$ cat config.mk
export PLATFORM = ihp-sg13g2
export DESIGN_NAME = mem_bus_ctrl
export DESIGN_NICKNAME = d
export VERILOG_FILES = /design/src/rtl/mem_bus_ctrl.sv
export SDC_FILE = /design/constraint.sdc
export NUM_CORES = 1
export LEC_CHECK = 0
export BUFFER_PORTS_ARGS = -buffer_cell sg13g2_buf_2
export CAP_MARGIN = 5
export CORE_MARGIN = 20
export CORE_UTILIZATION = 45
export CTS_BUF_LIST = sg13g2_buf_8
export DETAILED_ROUTE_END_ITERATION = 7
export GPL_TIMING_DRIVEN = 0
export MAX_ROUTING_LAYER = Metal4
export PLACE_DENSITY_LB_ADDON = 0.2
export SLEW_MARGIN = 20
export SYNTH_ARGS = -nofsm -noshare
export SYNTH_HDL_FRONTEND = slang
export SYNTH_SLANG_ARGS = --single-unit
$ cat constraint.sdc
create_clock -name clk_166M66 -period 1.5 [get_ports clk_166M66]
set_input_delay 0 -clock clk_166M66 [delete_from_list [all_inputs] [get_ports clk_166M66]]
set_output_delay 0 -clock clk_166M66 [all_outputs]
set_load 0.005 [all_outputs]
$ cat src/rtl/mem_bus_ctrl.sv
`default_nettype none
// ============================================================================
// Module      : mem_bus_ctrl
// Description : Memory bus controller placed after the bus arbiter. It
//               latches the granted master's request and runs one complete,
//               non-abortable access on an asynchronous SRAM. Read and write
//               wait states and post-access bus turnaround are programmable.
//               Read data and a one-cycle done pulse go back to the master
//               that owned the access.
// Revision    : 1.0 - initial release
// ============================================================================
module mem_bus_ctrl #(
    parameter int ADDR_W     = 20,
    parameter int DATA_W     = 16,
    parameter int RD_WAIT    = 2,
    parameter int WR_WAIT    = 1,
    parameter int TURNAROUND = 1
) (
    input  logic              clk_166M66,
    input  logic              mcu_sys_rst_n,
    input  logic              i_data_bus_enable,
    input  logic              i_data_bus_rw,
    input  logic              i_l2_allow,
    input  logic              i_dsc_allow,
    input  logic [ADDR_W-1:0] i_l2_addr,
    input  logic [DATA_W-1:0] i_l2_wdata,
    input  logic [ADDR_W-1:0] i_dsc_addr,
    input  logic [DATA_W-1:0] i_dsc_wdata,
    output logic [DATA_W-1:0] o_rdata,
    output logic              o_l2_done,
    output logic              o_dsc_done,
    output logic              o_grant_err,
    output logic              o_busy,
    output logic [ADDR_W-1:0] o_mem_addr,
    output logic              o_mem_ce_n,
    output logic              o_mem_oe_n,
    output logic              o_mem_we_n,
    output logic [DATA_W-1:0] o_mem_dq_out,
    output logic              o_mem_dq_oe,
    input  logic [DATA_W-1:0] i_mem_dq_in
);

    // Counter load values; the counter is 3 bits wide (wait states 0..7).
    localparam logic [2:0] c_RD_LOAD   = 3'(RD_WAIT);
    localparam logic [2:0] c_WR_LOAD   = 3'(WR_WAIT);
    localparam logic [2:0] c_TURN_LOAD = (TURNAROUND > 0) ? 3'(TURNAROUND - 1) : 3'd0;
    localparam bit         c_HAS_TURN  = (TURNAROUND > 0);

    typedef enum logic [2:0] {
        S_IDLE   = 3'd0,
        S_SETUP  = 3'd1,
        S_ACCESS = 3'd2,
        S_DONE   = 3'd3,
        S_TURN   = 3'd4
    } state_t;

    state_t            state_q;
    logic [2:0]        cnt_q;
    logic              rw_q;       // 1 = write
    logic              src_dsc_q;  // 1 = DSC owns the access, 0 = L2
    logic [DATA_W-1:0] rdata_q;
    logic              l2_done_q;
    logic              dsc_done_q;
    logic              grant_err_q;
    logic              busy_q;
    logic [ADDR_W-1:0] mem_addr_q;
    logic              ce_n_q;
    logic              oe_n_q;
    logic              we_n_q;
    logic [DATA_W-1:0] dq_out_q;
    logic              dq_oe_q;

    logic w_one_allow;
    logic w_both_allow;

    assign w_one_allow  = i_l2_allow ^ i_dsc_allow;
    assign w_both_allow = i_l2_allow & i_dsc_allow;

    // Access sequencer: every output is registered as the value it must
    // hold in the state being entered, so strobes never glitch.
    always_ff @(posedge clk_166M66 or negedge mcu_sys_rst_n) begin
        if (!mcu_sys_rst_n) begin
            state_q     <= S_IDLE;
            cnt_q       <= 3'd0;
            rw_q        <= 1'b0;
            src_dsc_q   <= 1'b0;
            rdata_q     <= '0;
            l2_done_q   <= 1'b0;
            dsc_done_q  <= 1'b0;
            grant_err_q <= 1'b0;
            busy_q      <= 1'b0;
            mem_addr_q  <= '0;
            ce_n_q      <= 1'b1;
            oe_n_q      <= 1'b1;
            we_n_q      <= 1'b1;
            dq_out_q    <= '0;
            dq_oe_q     <= 1'b0;
        end else begin
            l2_done_q   <= 1'b0;
            dsc_done_q  <= 1'b0;
            grant_err_q <= 1'b0;

            case (state_q)
                S_IDLE: begin
                    if (i_data_bus_enable && w_both_allow) begin
                        // Ambiguous grant: flag it and start nothing.
                        grant_err_q <= 1'b1;
                    end else if (i_data_bus_enable && w_one_allow) begin
                        // Address and write data are captured once here and
                        // held on the SRAM pins for the whole access.
                        state_q    <= S_SETUP;
                        busy_q     <= 1'b1;
                        rw_q       <= i_data_bus_rw;
                        src_dsc_q  <= i_dsc_allow;
                        mem_addr_q <= i_dsc_allow ? i_dsc_addr : i_l2_addr;
                        ce_n_q     <= 1'b0;
                        if (i_data_bus_rw) begin
                            dq_oe_q  <= 1'b1;
                            dq_out_q <= i_dsc_allow ? i_dsc_wdata : i_l2_wdata;
                        end else begin
                            oe_n_q <= 1'b0;
                        end
                    end
                end

                S_SETUP: begin
                    // Address has had one cycle of setup; open the strobe.
                    state_q <= S_ACCESS;
                    cnt_q   <= rw_q ? c_WR_LOAD : c_RD_LOAD;
                    if (rw_q) begin
                        we_n_q <= 1'b0;
                    end
                end

                S_ACCESS: begin
                    if (cnt_q == 3'd0) begin
                        state_q <= S_DONE;
                        ce_n_q  <= 1'b1;
                        oe_n_q  <= 1'b1;
                        we_n_q  <= 1'b1;
                        // dq_oe is left as is so write data is held past we_n.
                        if (!rw_q) begin
                            rdata_q <= i_mem_dq_in;
                        end
                        l2_done_q  <= ~src_dsc_q;
                        dsc_done_q <= src_dsc_q;
                    end else begin
                        cnt_q <= cnt_q - 3'd1;
                    end
                end

                S_DONE: begin
                    dq_oe_q <= 1'b0;
                    if (c_HAS_TURN) begin
                        state_q <= S_TURN;
                        cnt_q   <= c_TURN_LOAD;
                    end else begin
                        state_q <= S_IDLE;
                        busy_q  <= 1'b0;
                    end
                end

                S_TURN: begin
                    if (cnt_q == 3'd0) begin
                        state_q <= S_IDLE;
                        busy_q  <= 1'b0;
                    end else begin
                        cnt_q <= cnt_q - 3'd1;
                    end
                end

                default: begin
                    state_q <= S_IDLE;
                    busy_q  <= 1'b0;
                    ce_n_q  <= 1'b1;
                    oe_n_q  <= 1'b1;
                    we_n_q  <= 1'b1;
                    dq_oe_q <= 1'b0;
                end
            endcase
        end
    end

    assign o_rdata      = rdata_q;
    assign o_l2_done    = l2_done_q;
    assign o_dsc_done   = dsc_done_q;
    assign o_grant_err  = grant_err_q;
    assign o_busy       = busy_q;
    assign o_mem_addr   = mem_addr_q;
    assign o_mem_ce_n   = ce_n_q;
    assign o_mem_oe_n   = oe_n_q;
    assign o_mem_we_n   = we_n_q;
    assign o_mem_dq_out = dq_out_q;
    assign o_mem_dq_oe  = dq_oe_q;

endmodule
`default_nettype wire

==> results.json, run 1 <==
{
  "nNetsFinal": 668,
  "cts-root-buf": "buf_8",
  "antenna_found_initial": 0,
  "vias": 3165,
  "cp_data_required_time_ns": 1.60,
  "antenna_cells": 0,
  "synth.area.mux_share_pct": 4.96,
  "synth_comb_area_leader": "simple AND/OR/NAND/NOR gates",
  "max_freq_ghz": 0.721,
  "crit_path_start_kind": "flip-flop",
  "hold_ws_ns": 0.0114,
  "synthCells": 335,
  "synth-seq-cells": 68,
  "finClkSkew_ns": 0.00365,
  "core_mm2": 0.0125,
  "path_class": "flip-flop to flip-flop",
  "setup_viol": 0,
  "seq_area_frac_synth_pct": 57.0,
  "synth_compound_area_share_pct": 15.8,
  "synth_fp_nets": 429,
  "clockBufferDepth": 2,
  "cts.sinks": 68,
  "worst_pin_slew_ns": 0.246,
  "utilization_pct": 68.2,
  "cts_buffers": 17,
  "synth_top_area_share_pct": 57.0,
  "ys_types": 28,
  "initial_utilization_pct": 46.9,
  "dr.pass1.iters": 4,
  "nWellTaps": 0,
  "pin_count": 154,
  "floorplan.die_area_mm2": 0.0237,
  "final_layout_size_suffix_gt1_share_pct": 31.0,
  "final.period_utilization_pct": 92.4,
  "yosys-top-cells-area": "dfrbpq_1, a21oi_1, nor2b_1, mux2_1, o21ai_1",
  "viasPerCell": 5.42,
  "portBuffers": 153,
  "area_delta_synth_final_pct": 45.4,
  "overflow": 0,
  "multiInputGateArea_mm2": 0.00223,
  "die_w_um": 154,
  "reg2reg_slack_ns": 0.11,
  "grt_max_degree": 17,
  "grt_pass1_vias": 3484,
  "violations": "fanout limit",
  "cp_data_arrival_time_ns": 1.49,
  "place_hpwl_um": 12200,
  "drv_fanout": 1,
  "wl_per_cell_um": 26.8,
  "r2r_cells": 9,
  "yosysTopAreaCell": "dfrbpq_1",
  "htreeDepth": 4,
  "end_kind": "flip-flop",
  "drc": 0,
  "ant_nets": 0,
  "p_leak_nw": 316,
  "rows": 29,
  "register_area_mm2": 0.00333,
  "finalSetupTns_ns": 0,
  "cts_tree": "done",
  "n_fill_cell": 608,
  "cap_violations": 0,
  "status": "finished, violations left",
  "min_period_ns": 1.39,
  "rsz0062_at_grt": "no",
  "clk_latency_ns": 0.22,
  "min_path_type": "input port to flip-flop",
  "wl_um": 15700,
  "routabilityCongestion": 0.741,
  "regToRegStartpoint": "cnt_q[0]",
  "hp-start": "i_dsc_wdata[12]",
  "synth_xor_area_share_pct": 0.496,
  "fp.dieH_um": 154,
  "max_slew_margin_pct": 90.2,
  "vdd_drop_max_v": 0.0120,
  "syn-mean-instance-area_um2": 17.5,
  "drt_iter0_markers": 174,
  "cp_max_fo": 8,
  "finalHoldViolations": 0,
  "clkTransAtPathRegs_ns": 0.03,
  "slew_viol_final": 0,
  "worstReg2RegEnd": "o_rdata[5]",
  "powerDensity_mw_per_mm2": 856,
  "syn_area_mm2": 0.00585,
  "yosys_warnings": 1,
  "ys.flop_type": "dfrbpq_1",
  "grt_pass1_wl_um": 24100,
  "crit_path_end": "o_rdata[5]",
  "synth-simple-area-share_pct": 16.9,
  "grt_usage_pct": 12.8,
  "critPathLaunch": "cnt_q[0]"
}
==> kinds of logic (layout without fill, tap and decap cells) <==
group	Yosys count	in the layout
AOI/OAI and AO/OA	100	100
xor gates and xnor gates	2	2
DFF	68	68
and+or+nand+nor	117	117
buffers and inverters	32	281
muxes	16	16
==> sequential cells by signal, summed over array words and instances, names as in the netlist <==
name / flops
src_dsc_q: 1
o_mem_oe_n: 1
o_mem_addr: 20
o_busy: 1
cnt_q: 3
o_mem_dq_oe: 1
o_mem_ce_n: 1
rw_q: 1
o_l2_done: 1
o_dsc_done: 1
o_grant_err: 1
o_rdata: 16
state_q: 3
o_mem_we_n: 1
o_mem_dq_out: 16
==> cells in the final DEF, fill, tap and decap left out <==
cell / synthesis / layout
buf_2: 5 / 159
dfrbpq_1: 68 / 68
a21oi_1: 64 / 64
buf_1: 16 / 48
nor2b_1: 40 / 40
dlygate4sd3_1: 0 / 34
o21ai_1: 30 / 30
nor2_1: 29 / 28
nand2_1: 26 / 26
inv_1: 8 / 20
buf_8: 1 / 18
mux2_1: 16 / 16
nand2b_1: 6 / 6
nor3_1: 4 / 4
a22oi_1: 4 / 4
and2_1: 3 / 3
nand4_1: 2 / 2
a21o_1: 2 / 2
nor2_2: 0 / 1
and4_1: 1 / 1
nor3_2: 1 / 1
nand3_1: 1 / 1
xor2_1: 1 / 1
and3_1: 1 / 1
buf_4: 1 / 1
buf_16: 1 / 1
or3_1: 1 / 1
xnor2_1: 1 / 1
or2_1: 1 / 1
nor4_1: 1 / 1
==> metrics by stage <==
stage	total power [mW]	setup slack, ns	std cells	area, um2
after floorplan	4.85	0.477	335	5850
after global placement	5.76	0.371	488	7240
after detailed placement	5.87	0.00778	520	7470
after CTS	7.30	0.0566	583	8490
after global routing	7.63	0.00656	584	8500
final	7.28	0.113	584	8500
==> critical path: stages, from the launching register on <==
cell	delay [ns]
dfrbpq_1	0.18
buf_8	0.08
buf_1	0.13
nor3_2	0.16
nand3_1	0.12
nand2b_1	0.11
buf_4	0.11
buf_16	0.09
buf_2	0.14
mux2_1	0.16
==> worst min path at each step <==
stage | depth (start not counted) | endpoint | slack [ns]
floorplan | 0 | cnt_q[0] | 0.1
finish | 3 | o_mem_dq_out[12] | 0.01
CTS | 3 | o_mem_dq_out[10] | 0.001
global placement | 2 | o_rdata[7] | 0.19
global route | 2 | o_grant_err | 0.007
detailed placement | 2 | o_rdata[4] | 0.20
==> power breakdown <==
| part | switching, mW | internal (mW) |
|---|---|---|
| Combinational | 0.970 | 1.11 |
| Sequential | 0.262 | 3.58 |
| Clock | 0.509 | 0.847 |
==> cell usage after synthesis (2+ instances only) <==
master,number
a22oi_1,4
nand2_1,26
o21ai_1,30
nand4_1,2
nand2b_1,6
a21oi_1,64
inv_1,8
nor3_1,4
a21o_1,2
dfrbpq_1,68
nor2b_1,40
buf_1,16
and2_1,3
buf_2,5
mux2_1,16
nor2_1,29
==> cell type report <==
type | instances | share of cell area (%)
sequential | 68 | 39.2
multi-input combinational | 235 | 26.2
timing repair buffer | 220 | 25.7
clock buffer | 17 | 4.72
buffer | 24 | 2.88
clock inverter | 12 | 0.768
inverter | 8 | 0.512
==> timing repair <==
| item | 4_1_cts | 5_1_grt |
|---|---|---|
| hold buffers | 34 | 0 |
| endpoints found under the setup margin | 8 | 10 |
| hold endpoints to repair | 34 | 0 |
| resized for setup | 1 | 1 |
| setup buffers | 0 | 1 |
| pin swaps | 0 | 1 |
==> per-layer routing <==
layer | global-route usage [%] | wire (um)
Metal4 | 0.116 | 306
Metal5 | - | 0
Metal2 | 24.1 | 8850
Metal3 | 13.8 | 6510
(Power assumes the default switching activity.)
==> run 2: changes to the inputs <==
BUFFER_PORTS_ARGS = unset   (was -buffer_cell sg13g2_buf_2)
DONT_BUFFER_PORTS = 1   (was unset)
GPL_TIMING_DRIVEN = unset   (was 0)
SETUP_SLACK_MARGIN = 0.02   (was unset)
==> run 2 against run 1 <==
  * The flow still finishes with violations (fanout limit)
  * Clock-buffer cell count unchanged
  * Fmax up 6.4%
  * Design area down 8.2%
  * Critical path type unchanged
  * Highest routed layer unchanged
==> results.json, run 2 (synthesis results as in run 1) <==
{
  "grt_usage_pct": 11.3,
  "fin_area_mm2": 0.00781,
  "cts.sinks": 68,
  "wl_per_cell_um": 30.8,
  "n_fill_cell": 620,
  "status": "finished, violations left",
  "floorplan.die_area_mm2": 0.0237,
  "dp_slack_ns": 0.183,
  "layout_common_cells": "dlygate4sd3_1, dfrbpq_1, a21oi_1, nor2b_1, o21ai_1",
  "finClkSkew_ns": 0.00924,
  "dp_cells": 331,
  "p_leak_nw": 358,
  "viasPerCell": 6.12,
  "fin_cells": 454,
  "violations": "fanout limit",
  "nNetsFinal": 538,
  "cap_violations": 0,
  "antenna_found_initial": 0,
  "drt_iter0_markers": 149,
  "min_period_ns": 1.30,
  "hold_ws_ns": 0.0114,
  "rsz0062_at_grt": "no",
  "critPathMaxStageDelay_ns": 0.23,
  "drv_fanout": 2,
  "nWellTaps": 0,
  "critPathLaunch": "state_q[0]",
  "path_class": "flip-flop to flip-flop",
  "pin_count": 154,
  "cts-root-buf": "buf_8",
  "place_hpwl_um": 9330,
  "regToRegStartpoint": "state_q[0]",
  "grt_pass1_vias": 2821,
  "setup_viol": 0,
  "fp.dieH_um": 154,
  "htreeDepth": 4,
  "hp-start": "i_data_bus_enable",
  "finalHoldViolations": 0,
  "clk_latency_ns": 0.23,
  "vdd_drop_max_v": 0.00908,
  "max_freq_ghz": 0.768,
  "final_layout_size_suffix_gt1_share_pct": 4.85,
  "die_w_um": 154,
  "slew_viol_final": 0,
  "dpl_cell_area_mm2": 0.00577,
  "cts_tree": "done",
  "worst_pin_slew_ns": 0.324,
  "overflow": 0,
  "final_common_cell": "dlygate4sd3_1",
  "min_path_type": "input port to flip-flop",
  "cts_buffers": 17,
  "area_delta_synth_final_pct": 33.5,
  "powerDensity_mw_per_mm2": 863,
  "clkTransAtPathRegs_ns": 0.03,
  "initial_utilization_pct": 46.9,
  "utilization_pct": 62.6,
  "end_kind": "flip-flop",
  "vias": 2779,
  "grt_pass1_wl_um": 21000,
  "cp_max_fo": 6,
  "rows": 29,
  "ant_nets": 0,
  "crit_slowest_cell": "nand2b_2",
  "portBuffers": 0,
  "antenna_cells": 0,
  "drc": 0,
  "fin_ws_ns": 0.197,
  "routabilityCongestion": 0.750,
  "clockBufferDepth": 2,
  "max_slew_margin_pct": 87.1,
  "cp_data_required_time_ns": 1.60,
  "cp_data_arrival_time_ns": 1.41,
  "grt_max_degree": 76,
  "final.period_utilization_pct": 86.8,
  "finalPower_mw": 6.74,
  "dr.pass1.iters": 4,
  "finalSetupTns_ns": 0,
  "wl_um": 14000,
  "register_area_mm2": 0.00333,
  "core_mm2": 0.0125,
  "largest_reg_flops": 20,
  "multiInputGateArea_mm2": 0.00223,
  "crit_path_start_kind": "flip-flop",
  "crit_chain": "nor2_1 -> nand3_1 -> nand2b_2 -> buf_1 -> mux2_1"
}
## run 2: cell count changes in the layout (fill, tap and decap cells not counted)
cell,before,now
nand2b_1,6,5
nor2_1,28,29
nand2b_2,0,1
nor2_2,1,0
buf_2,159,0
dlygate4sd3_1,34,93
buf_1,48,18
## run 2: critical path, delay by kind of cell (launching register included)
kind | cells | cell delay (ns)
simple gates | 3 | 0.66
flops | 1 | 0.21
mux | 1 | 0.16
buf+inv | 1 | 0.15
## run 2: per-layer routing
metal	routed length, um	GRT usage [%]	up-vias
Metal1	-	-	1418
Metal2	8040	22.3	1297
Metal3	5670	11.5	64
Metal4	291	0	0
Metal5	0	-	-
## run 2: where the power goes
| group | total (mW) | switching (mW) | internal (mW) |
|---|---|---|---|
| registers | 4.03 | 0.446 | 3.59 |
| logic | 1.35 | 0.622 | 0.724 |
| clock network | 1.36 | 0.509 | 0.847 |
| total | 6.74 | 1.58 | 5.16 |
## run 2: path summary, 6_finish.rpt
check,end,cells past startpoint,slack (ns)
hold reg to reg,o_l2_done,1,0.25
min in group asynchronous,o_mem_addr[1],2,0.47
setup reg to reg,o_rdata[11],5,0.20
hold / removal,o_mem_oe_n,3,0.01
max in group asynchronous,o_mem_dq_oe,2,0.98
setup / recovery,o_rdata[11],5,0.20
## run 2: cell type report
cell class / count / area share (%)
Clock buffer: 17 / 5.14
Clock inverter: 12 / 0.837
Inverter: 8 / 0.558
Multi-Input combinational cell: 235 / 28.6
Sequential cell: 68 / 42.7
Timing Repair Buffer: 114 / 22.2
## run 2: what timing repair did
item / 4_1_cts / 5_1_grt
endpoints found under the hold margin: 124 / 68
gates resized for setup: 0 / 1
setup buffers: 0 / 0
hold buffers: 92 / 2
endpoints found under the setup margin: 0 / 2
